<file path="config.mk">
export PLATFORM = asap7
export DESIGN_NAME = ss_display_scan
export DESIGN_NICKNAME = d
export VERILOG_FILES = /design/src/rtl/ss_display_scan.sv
export SDC_FILE = /design/constraint.sdc
export NUM_CORES = 1
export LEC_CHECK = 0
export ABC_AREA = 1
export ABC_CLOCK_PERIOD_IN_PS = 340
export BUFFER_PORTS_ARGS = -buffer_cell BUFx2_ASAP7_75t_R
export CAP_MARGIN = 40
export CORE_AREA = 1.5 1.5 13.2 13.4
export CORNER = BC
export CTS_CLUSTER_SIZE = 30
export DETAILED_ROUTE_END_ITERATION = 10
export DIE_AREA = 0 0 14.7 14.9
export PLACE_DENSITY_LB_ADDON = 0.05
export SYNTH_ARGS = -nofsm -noshare
export SYNTH_HDL_FRONTEND = slang
export SYNTH_SLANG_ARGS = --single-unit
</file>
<file path="constraint.sdc">
# times in ps, capacitances in fF
create_clock -name clk -period 340 [get_ports clk]
set_input_delay 51 -clock clk [delete_from_list [all_inputs] [get_ports clk]]
set_output_delay 51 -clock clk [all_outputs]
set_load 3 [all_outputs]
</file>
<file path="src/rtl/ss_display_scan.sv">
// ss_display_scan: multiplexed seven-segment scanner with frame snapshot,
// programmable slot length, dead time, leading-zero blanking and pin polarity.
`default_nettype none

module ss_display_scan #(
   parameter int N_DIGITS   = 8,
   parameter int SCAN_DIV   = 131072,
   parameter int BLANK_CYC  = 1024,
   parameter int ACTIVE_LOW = 0
) (
   input  logic                    clk,
   input  logic                    rst_n,
   input  logic                    en,
   input  logic                    lz_blank,
   input  logic [4*N_DIGITS-1:0]   data_bcd,
   input  logic [N_DIGITS-1:0]     dp_in,
   output logic [N_DIGITS-1:0]     an,
   output logic [6:0]              seg,
   output logic                    dp_out,
   output logic                    frame_start
);

   localparam int c_CW = $clog2(SCAN_DIV);
   localparam int c_IW = (N_DIGITS > 1) ? $clog2(N_DIGITS) : 1;
   localparam logic [c_CW-1:0] c_CNT_MAX = c_CW'(SCAN_DIV - 1);
   localparam logic [c_CW-1:0] c_BLANK   = c_CW'(BLANK_CYC);
   localparam logic [c_IW-1:0] c_IDX_MAX = c_IW'(N_DIGITS - 1);
   localparam logic            c_OFF     = (ACTIVE_LOW != 0);

   logic [c_CW-1:0]         r_cnt;
   logic [c_IW-1:0]         r_idx;
   logic [4*N_DIGITS-1:0]   r_shadow;
   logic [N_DIGITS-1:0]     r_shadow_dp;

   logic                    w_tick;
   logic                    w_frame;
   logic                    w_lit;
   logic [N_DIGITS-1:0]     w_dig_zero;
   logic [N_DIGITS-1:0]     w_zero_from;
   logic [3:0]              w_digit;
   logic                    w_dp_sel;
   logic                    w_zsel;
   logic                    w_blanked;
   logic                    w_show;
   logic [N_DIGITS-1:0]     w_an_log;
   logic [6:0]              w_seg_log;

   function automatic logic [6:0] f_decode(input logic [3:0] d);
      case (d)
         4'h0:    f_decode = 7'h3F;
         4'h1:    f_decode = 7'h06;
         4'h2:    f_decode = 7'h5B;
         4'h3:    f_decode = 7'h4F;
         4'h4:    f_decode = 7'h66;
         4'h5:    f_decode = 7'h6D;
         4'h6:    f_decode = 7'h7D;
         4'h7:    f_decode = 7'h07;
         4'h8:    f_decode = 7'h7F;
         4'h9:    f_decode = 7'h6F;
         4'hA:    f_decode = 7'h40;
         default: f_decode = 7'h00;
      endcase
   endfunction

   assign w_tick  = (r_cnt == c_CNT_MAX);
   assign w_frame = w_tick && (r_idx == c_IDX_MAX);

   // A zero dead time means the digit is lit for the whole slot.
   generate
      if (BLANK_CYC > 0) begin : g_dead_time
         assign w_lit = (r_cnt >= c_BLANK);
      end else begin : g_no_dead_time
         assign w_lit = 1'b1;
      end
   endgenerate

   always_comb begin
      w_dig_zero  = '0;
      w_zero_from = '0;
      w_digit     = 4'h0;
      w_dp_sel    = 1'b0;
      w_zsel      = 1'b0;
      w_an_log    = '0;
      for (int i = 0; i < N_DIGITS; i++) begin
         w_dig_zero[i] = (r_shadow[4*i +: 4] == 4'h0);
      end
      // Digit i is a leading zero when it and every digit to its left are zero.
      for (int i = 0; i < N_DIGITS; i++) begin
         w_zero_from[i] = 1'b1;
         for (int j = i; j < N_DIGITS; j++) begin
            if (!w_dig_zero[j]) w_zero_from[i] = 1'b0;
         end
      end
      for (int i = 0; i < N_DIGITS; i++) begin
         if (r_idx == c_IW'(i)) begin
            w_digit  = r_shadow[4*i +: 4];
            w_dp_sel = r_shadow_dp[i];
            w_zsel   = w_zero_from[i];
         end
      end
      w_blanked = lz_blank && (r_idx != '0) && w_zsel;
      w_show    = en && w_lit && !w_blanked;
      for (int i = 0; i < N_DIGITS; i++) begin
         w_an_log[i] = w_show && (r_idx == c_IW'(i));
      end
      w_seg_log = w_show ? f_decode(w_digit) : 7'h00;
   end

   always_ff @(posedge clk or negedge rst_n) begin
      if (!rst_n) begin
         r_cnt       <= '0;
         r_idx       <= '0;
         r_shadow    <= '0;
         r_shadow_dp <= '0;
         frame_start <= 1'b0;
         an          <= {N_DIGITS{c_OFF}};
         seg         <= {7{c_OFF}};
         dp_out      <= c_OFF;
      end else begin
         if (w_tick) begin
            r_cnt <= '0;
            r_idx <= (r_idx == c_IDX_MAX) ? '0 : r_idx + c_IW'(1);
         end else begin
            r_cnt <= r_cnt + c_CW'(1);
         end
         if (w_frame) begin
            r_shadow    <= data_bcd;
            r_shadow_dp <= dp_in;
         end
         frame_start <= w_frame;
         an          <= w_an_log ^ {N_DIGITS{c_OFF}};
         seg         <= w_seg_log ^ {7{c_OFF}};
         dp_out      <= (w_show && w_dp_sel) ^ c_OFF;
      end
   end

endmodule

`default_nettype wire

</file>
* Word-level counts from Yosys, hierarchy flattened *
Memories as Yosys holds them, arrays and structs flattened.
Index checks and enable logic that the tools add are counted.

operators by class
  add/sub/neg operators = 2
  multipliers = 0
  divide/modulo/power cells = 0
  magnitude comparators = 1
  eq/ne operators = 8
  shift-type cells = 0
  muxes and demuxes = 63
  bitwise operators = 0
  reduce and logical (&&, ||, !) cells = 25

operators with widths
  cell                     number
  $mux W1                  52
  $logic_not A4 Y1         8
  $mux W4                  8
  $add A17 B1 Y17 const B  1
  $eq A17 B17 Y1 const B   1
  $ge A17 B11 Y1 const B   1
  $mux W17                 1
  $logic_and A1 B1 Y1      14
  $eq A3 B3 Y1 const B     4
  $mux W7                  1
  $eq A3 B2 Y1 const B     2
  $add A3 B1 Y3 const B    1
  $eq A3 B1 Y1 const B     1
  $logic_not A3 Y1         1
  $mux W3                  1
  $reduce_bool A3 Y1       1
  $logic_not A1 Y1         1

storage, ports and cells
  register bits after elaboration = 77
  latch bits = 0
  memory bits (writable) = 0
  bits in read-only memories = 112
  output and inout port bits = 17
  logic and storage cells = 108
  memories = 1

memory list
  memory           depth  width  rd ports  clocked after Yosys merged registers in  write ports  line  RTL
  (no name shown)  16     7      1         0                                        0            49    case (d)

* Longest topological paths before layout *
Gate-level depths: netlist of run 1.

  word-level depth = 21
  gate-level depth with buffers = 13
  mapped depth without buffers = 12

* Worst setup path before layout of run 1 *
Ideal clock, no wire load.

  path kind = reg-to-reg
  from = reg r_cnt[0]
  to = reg r_shadow[0]
  arrival = 230.3 ps
  setup slack = 94.7 ps
  cell stages (with the launch flop) = 12
  path buffers = 1
  cells stage by stage = DFFASRHQNx1 -> NOR2x2 -> NAND3x2 -> NOR3x2 -> NAND3x2 -> NOR2x2 -> NAND3x2 -> NOR2x2 -> NAND3x2 -> BUFx6f -> OAI21x1 -> NAND2x1

between the ends
  word-level cells in the longest chain between the ends = 2

ends and longest elaborated chain
  what                      line  RTL
  start: declaration        30    logic [c_CW-1:0] r_cnt;
  start signal: assignment  124   r_cnt <= r_cnt + c_CW'(1);
  $eq A17 B17 Y1            65    assign w_tick = (r_cnt == c_CNT_MAX);
  $logic_and A1 B1 Y1       66    assign w_frame = w_tick && (r_idx == c_IDX_MAX);
  end signal: assignment    127   r_shadow <= data_bcd;
  end: declaration          32    logic [4*N_DIGITS-1:0] r_shadow;

No other way between the ends.
A chain may end at the register's enable or synchronous reset.

* Final worst setup path of run 1 *
  from = reg r_cnt[0]
  to = reg r_shadow[3]

The elaborated chain is that of the path after synthesis.

==> qor.csv, run 1 <==
metric,value,unit
status,finished clean,
vias in the first global route,4100,
Avg Inst Size Synth,0.148,um^2
setup TNS,0,ps
row cnt,43,
worst skew pair latency,48,ps
Worst Hold Class,input pin to flop,
worst path required time,374,ps
crit path launch type,flop,
vias post-DR,4184,
core area,135,um^2
register area share after synthesis,43.4,%
global-route layer with the greatest usage,M2,
hold_sp,dp_in[4],
ANT cells,0,
Crit-path slowest cell,DFFASRHQNx1,
CTS sink cnt,77,
"Setup violations, final",0,
HPWL after DPL,921,um
Synth cell types,35,
drt wl/cell,1.78,um
ratio of cells with drive above 1 in the final layout,23.0,%
"setup slack, reg-to-reg",52,ps
filler instances,750,
Clock Pin Slew Worst Setup and Hold Paths,18,ps
grt M4 use,1.81,%
area grow syn2layout,16.4,%
M2 global-route usage,15.4,%
clk buf depth,2,
CP Launch Point,r_cnt[0]$_DFF_PN0_,
GR Util All Layers,7.01,%
drt initial violations,80,
"flops & latches, synth",77,
"Slew Viols, Final",0,
mapped cell area,67.2,um^2
cts bufs inserted,9,
Worst-Margin Slew,118,ps
DP Cell Count,665,
CTS Hold Bufs,0,
Reg area,29.2,um^2
Initial DRT Pass Iterations,3,
PortBufs,60,
Yosys top cell by area,DFFASRHQNx1,
Die Y,14.9,um
H-tree levels,3,
"antenna viol nets, final",0,
Layout Cells excl Fill,681,
main combinational cell family by area after synthesis,simple AND/OR/NAND/NOR gates,
Crit Reg-Reg Endpoint,r_shadow[3]$_DFFE_PN0P_,
xor and xnor fraction of the mapped netlist area,3.10,%
crit path buf inv count,1,
largest net degree at the start of global routing,78,
Slew HR,63.2,%
Vias per Instance,6.14,
WL final,1210,um
minimum clock period,288,ps
yosys warns,1,
Clock Skews,2.95,ps
maximum capacitance violations,0,
CP Class,flop to flop,
post_cts resized,0,
CTS Root Cell,BUFx4,
VDD IR max,0.00281,V
first-pass GRT wire length,1970,um
synth top area cells,"DFFASRHQNx1 (43%), NAND3x1 (10%), OAI21x1 (8.3%)",
postcts setup bufs,0,
critical path's most frequent cell,NAND3x2,
Die Footprint,219,um^2
FMAX,3.48,GHz
top-area cell type share of the netlist area,43.4,%
Final GP Congestion,0.528,
reg2reg start,r_cnt[0]$_DFF_PN0_,
Adder-Cell Fraction of Synth Area,0,%
Mapped Cells,453,
unrepaired setup endpoints after global routing,no,
hold path cells,3,
post-synthesis compound-gate area fraction,14.9,%
Final Hold Viols,0,
ys async rst share,100,%
LEAKAGE,41.0,nW
R2R depth,11,
ys flop type,DFFASRHQNx1,
crit share post-route,84.6,%
worst path cell trace,NOR2x2 > NAND3x2 > NOR3x2 > NAND3x2 > NOR2x2 > NAND3x2 > NOR2x2 > NAND3x2 > BUFx6f > OAI21x1 > NAND2x1,
power per standard cell area,6300,mW/mm^2
clock tree from TritonCTS,built,
drc violations,0,
GRT M3 Usage,14.3,%
NumNets Final,634,
io pins,61,
CP Capture Type,flop,
"CP delay by family, top",simple AND/OR/NAND/NOR gates,
Hold Crit Endpoint,r_shadow_dp[4]$_DFFE_PN0P_,
grt total ovfl,0,
"Arr. time, crit path",322,ps
Max stage delay on crit path,55,ps
Die W,14.7,um
simple-gate share of the synthesized area,29.1,%
initial core utilization,49.6,%
Multi-input gate area,31.7,um^2
crit path max fanout,42,
layer usage:
metal | wire length (um) | share of wire (%) | up-vias
M7 | 0 | 0 | -
M6 | 0 | 0 | 0
M5 | 41 | 3.4 | 0
M4 | 79 | 6.5 | 43
M3 | 614 | 51 | 174
M2 | 474 | 39 | 2339
M1 | - | - | 1628
power by group:
part	switching [W]	internal, W
clock	0.000118	0.000102
combinational	0.0000204	0.00000920
sequential	0	0.000244
total	0.000139	0.000354
flip-flops by register name, indices dropped and copies added, names as in the netlist:
| signal | count |
|---|---|
| an | 8 |
| dp_out | 1 |
| frame_start | 1 |
| r_cnt | 17 |
| r_idx | 3 |
| r_shadow | 32 |
| r_shadow_dp | 8 |
| seg | 7 |
worst max path at each step:
stage | slack (ps) | depth (start not counted) | end
2_1_floorplan | 95 | 11 | r_shadow[0]$_DFFE_PN0P_
3_3_place_gp | 68 | 10 | r_shadow[1]$_DFFE_PN0P_
3_5_place_dp | 64 | 10 | r_shadow[6]$_DFFE_PN0P_
4_1_cts | 61 | 10 | r_shadow[6]$_DFFE_PN0P_
5_1_grt | 43 | 11 | r_shadow[11]$_DFFE_PN0P_
6_report | 52 | 11 | r_shadow[3]$_DFFE_PN0P_
metrics by stage:
stage | area (um^2) | hold WS [ps] | power [W] | util [%] | worst slack, ps
after floorplan | 70.6 | 34.1 | 0.000259 | - | 94.7
after global placement | 76.3 | 40.3 | 0.000280 | 56.3 | 68.3
after detailed placement | 76.6 | 41.8 | 0.000280 | 56.6 | 64.1
after CTS | 78.2 | 14.4 | 0.000497 | 57.8 | 61.0
after global routing | 78.2 | 13.5 | 0.000509 | 57.8 | 42.8
final | 78.2 | 16.1 | 0.000493 | 57.8 | 52.2
layout by cell type, fill, tap and decap left out, types with 2 or more instances in the layout:
cell type,count
INVx1,86
DFFASRHQNx1,77
TIEHIx1,77
BUFx2,62
NAND2x1,56
OAI21x1,48
NAND3x1,43
NOR2x1,17
XOR2x2,12
AND2x2,12
AND3x1,11
AO21x1,10
AND4x1,9
BUFx4,9
AOI22x1,7
AOI21x1,7
OA21x2,6
BUFx6f,5
NOR2x2,4
INVx2,4
NAND3x2,4
AO22x1,4
BUFx3,4
NOR3x2,3
INVx3,3
AO221x1,2
BUFx8,2
cells in the mapped netlist (3+ instances only):
| library cell | n |
|---|---|
| NOR3x2 | 3 |
| AOI21x1 | 7 |
| XOR2x2 | 12 |
| NAND2x1 | 56 |
| OAI21x1 | 48 |
| AO22x1 | 4 |
| NAND3x2 | 4 |
| AND4x1 | 9 |
| AO21x1 | 10 |
| AND3x1 | 11 |
| INVx2 | 4 |
| AOI22x1 | 7 |
| BUFx6f | 8 |
| OA21x2 | 6 |
| AND2x2 | 12 |
| BUFx2 | 6 |
| BUFx5 | 4 |
| NOR2x1 | 17 |
| NAND3x1 | 43 |
| INVx1 | 86 |
| DFFASRHQNx1 | 77 |
| NOR2x2 | 4 |
final cells by class:
class                   count  area share [%]
repair buffers             70            7.38
inverters                  91            5.20
tie cells                  77            4.30
clock buffers              13            1.81
clock inverters             3           0.298
flip-flops and latches     77            37.3
well taps                  86            3.21
multi-input cells         264            40.5
worst min-delay path, stage by stage:
cell and delay (ps):
BUFx2 11, NAND3x1 9, NAND2x1 6
cells by family after synthesis:
logic type / count (synthesis)
buffers and inverters: 111
DFF: 77
other: 1
AOI/OAI and AO/OA: 86
xor gates and xnor gates: 13
and+or+nand+nor: 165
Note: power is estimated with default switching activity, not from simulation.
==> run 2: changes to the inputs <==
--- a/config.mk
+++ b/config.mk
@@ -6,7 +6,7 @@
 export NUM_CORES = 1
 export LEC_CHECK = 0
 export ABC_AREA = 1
-export ABC_CLOCK_PERIOD_IN_PS = 340
+export ABC_CLOCK_PERIOD_IN_PS = 247
 export BUFFER_PORTS_ARGS = -buffer_cell BUFx2_ASAP7_75t_R
 export CAP_MARGIN = 40
 export CORE_AREA = 1.5 1.5 13.2 13.4
==> constraint.sdc (replaced) <==
# times in ps, capacitances in fF
create_clock -name clk -period 247 [get_ports clk]
set_input_delay 37.05 -clock clk [delete_from_list [all_inputs] [get_ports clk]]
set_output_delay 37.05 -clock clk [all_outputs]
set_load 3 [all_outputs]
==> qor.csv, run 2 (synthesis gave the netlist of run 1 again) <==
metric,value,unit,change
ANT cells,0,,unchanged
maximum capacitance violations,0,,unchanged
Sw Share,27.6,%,-0.49 points
R2R depth,11,,unchanged
PortBufs,60,,unchanged
Pwr Total,0.000672,W,+36%
Crit-path slowest cell,DFFASRHQNx1,,
row cnt,43,,unchanged
critical path's most frequent cell,NAND3x2,,
vias in the first global route,4179,,+1.9%
reg2reg start,r_cnt[0]$_DFF_PN0_,,
"Arr. time, crit path",279,ps,-43 ps
WL final,1250,um,+3.2%
P_int,0.000487,W,+37%
Slew HR,55.7,%,-7.5 points
CP Class,flop to flop,,
crit path launch type,flop,,
initial core utilization,49.6,%,unchanged
unrepaired setup endpoints after global routing,yes,,
H-tree levels,3,,unchanged
crit share post-route,99.5,%,+15 points
Logic pwr share,6.4,%,+0.4 points
status,finished clean,,
"Setup violations, final",0,,unchanged
filler instances,784,,+4.5%
Clock Skews,3.42,ps,+0.463 ps
drt wl/cell,1.75,um,-1.3%
VDD IR max,0.00353,V,+25%
sequential power share,49.9,%,+0.5 points
grt total ovfl,0,,unchanged
"antenna viol nets, final",0,,unchanged
LEAKAGE,45.0,nW,+9.8%
largest registers,"r_shadow (32), r_cnt (17)",,
Hold Crit Endpoint,r_shadow[9]$_DFFE_PN0P_,,
grt M4 use,2.41,%,+0.60 points
drc violations,0,,unchanged
most frequent cells in the layout,"INVx1 (86), DFFASRHQNx1 (77), TIEHIx1 (77)",,
Final Hold Viols,0,,unchanged
worst path cell trace,NOR2x2 > NAND3x2 > NOR3x2 > NAND3x2 > NOR2x2 > NAND3x2 > NOR2x2 > NAND3x2 > BUFx6f > OAI21x1 > NAND2x1,,
NumNets Final,666,,+5.0%
clock tree from TritonCTS,built,,
Die Y,14.9,um,unchanged
Reg area,29.2,um^2,unchanged
Final GP Congestion,0.548,,+3.8%
HPWL after DPL,979,um,+6.3%
worst path required time,280,ps,-94 ps
hold path cells,3,,unchanged
hold_sp,data_bcd[9],,
CTS sink cnt,77,,unchanged
Worst Hold Class,input pin to flop,,
ratio of cells with drive above 1 in the final layout,27.3,%,+4.3 points
Multi-input gate area,31.7,um^2,+0.14%
cts bufs inserted,9,,unchanged
core area,135,um^2,unchanged
M2 global-route usage,15.9,%,+0.48 points
power per standard cell area,8290,mW/mm^2,+32%
global-route layer with the greatest usage,M2,,
CTS Root Cell,BUFx4,,
setup TNS,0,ps,unchanged
area grow syn2layout,20.6,%,
Top reg by flops,r_shadow,,
Worst-Margin Slew,142,ps,+23.9 ps
Die W,14.7,um,unchanged
minimum clock period,246,ps,-42.1 ps
CP Capture Type,flop,,
Worst Hold Slack,1.76,ps,-14.3 ps
io pins,61,,unchanged
Die Footprint,219,um^2,unchanged
max FFs per register,32,,unchanged
crit path max fanout,16,,-62%
Initial DRT Pass Iterations,4,,+1
GRT M3 Usage,14.5,%,+0.18 points
Max stage delay on crit path,50,ps,-5 ps
largest net degree at the start of global routing,78,,unchanged
"most common cell after layout, fill and taps aside",INVx1,,
Clock Pin Slew Worst Setup and Hold Paths,18,ps,about the same
"setup slack, reg-to-reg",1,ps,-51 ps
Psw,0.000186,W,+34%
worst skew pair latency,48,ps,about the same
vias post-DR,4279,,+2.3%
Vias per Instance,6.01,,-2.2%
FMAX,4.07,GHz,+17%
GR Util All Layers,7.29,%,+0.28 points
clk buf depth,2,,unchanged
"Slew Viols, Final",0,,unchanged
drt initial violations,84,,+5.0%
Crit Reg-Reg Endpoint,r_shadow[7]$_DFFE_PN0P_,,
first-pass GRT wire length,2030,um,+3.3%
Clock power frac,43.7,%,-0.9 points
-- run 2: cell count changes in the layout (fill, tap and decap cells not counted), moves of 2 or more --
cell / before / now
BUFx3: 4 / 25
BUFx2: 62 / 70
AND3x1: 11 / 8
AND3x2: 1 / 4
BUFx6f: 5 / 8
BUFx4f: 0 / 2
BUFx8: 2 / 0
-- run 2: area by class of cell --
class                           instances  share of cell area (%)
Multi-Input combinational cell        264                    39.1
Sequential cell                        77                    36.0
Timing Repair Buffer                  102                    10.8
Inverter                               91                    5.02
Tie cell                               77                    4.15
Tap cell                               86                    3.09
Clock buffer                           14                    1.78
Clock inverter                          1                  0.0899
-- run 2: how the worst max path moves through the flow --
stage / start / end / slack, ps / cells past startpoint
floorplan: r_cnt[0]$_DFF_PN0_ / r_shadow[0]$_DFFE_PN0P_ / 2 / 11
global placement: r_cnt[1]$_DFF_PN0_ / r_shadow_dp[2]$_DFFE_PN0P_ / 3 / 11
detailed placement: r_cnt[1]$_DFF_PN0_ / r_idx[0]$_DFFE_PN0P_ / 2 / 9
CTS: r_cnt[1]$_DFF_PN0_ / r_idx[0]$_DFFE_PN0P_ / 0.7 / 9
global route: r_cnt[0]$_DFF_PN0_ / r_shadow[12]$_DFFE_PN0P_ / -8 / 11
finish: r_cnt[0]$_DFF_PN0_ / r_shadow[7]$_DFFE_PN0P_ / 1 / 11
-- run 2: metal layers --
| layer | vias up | wire, um | share of wire [%] |
|---|---|---|---|
| M1 | 1691 | - | - |
| M2 | 2361 | 471 | 38 |
| M3 | 184 | 623 | 50 |
| M4 | 43 | 105 | 8.4 |
| M5 | 0 | 47 | 3.8 |
| M6 | 0 | 0 | 0 |
| M7 | - | 0 | 0 |
-- run 2: through the flow --
stage	util, %	worst slack [ps]	instances	cell area [um^2]
after global placement	57.7	2.94	683	78.1
after global routing	59.9	-8.22	712	81.1
final	59.9	1.31	712	81.1
after detailed placement	57.9	1.51	684	78.4
after floorplan	-	1.72	529	70.6
after CTS	59.2	0.732	701	80.1
-- run 2: repair_timing --
| item | CTS | global route |
|---|---|---|
| pin swaps | 1 | 5 |
| hold buffers | 0 | 6 |
| endpoints found under the setup margin | 13 | 49 |
| endpoints found under the hold margin | 0 | 6 |
| setup buffers | 2 | 5 |
| cloned | 0 | 0 |
| resized for setup | 1 | 4 |
-- run 2: power groups by stage --
stage	combinational, W	clock [W]	sequential, W
detailed placement	0.0000405	0	0.000345
floorplan	0.0000111	0	0.000345
global route	0.0000457	0.000311	0.000335
CTS	0.0000405	0.000298	0.000336
finish	0.0000427	0.000294	0.000336
global placement	0.0000404	0	0.000345
-- run 2: critical path: cells and delay by family, from the launching register on --
kind / cells / cell delay (ps)
AND/OR/NAND/NOR: 9 / 139
flip-flops: 1 / 50
AO/OA/AOI/OAI: 1 / 12
buffers and inverters: 1 / 21
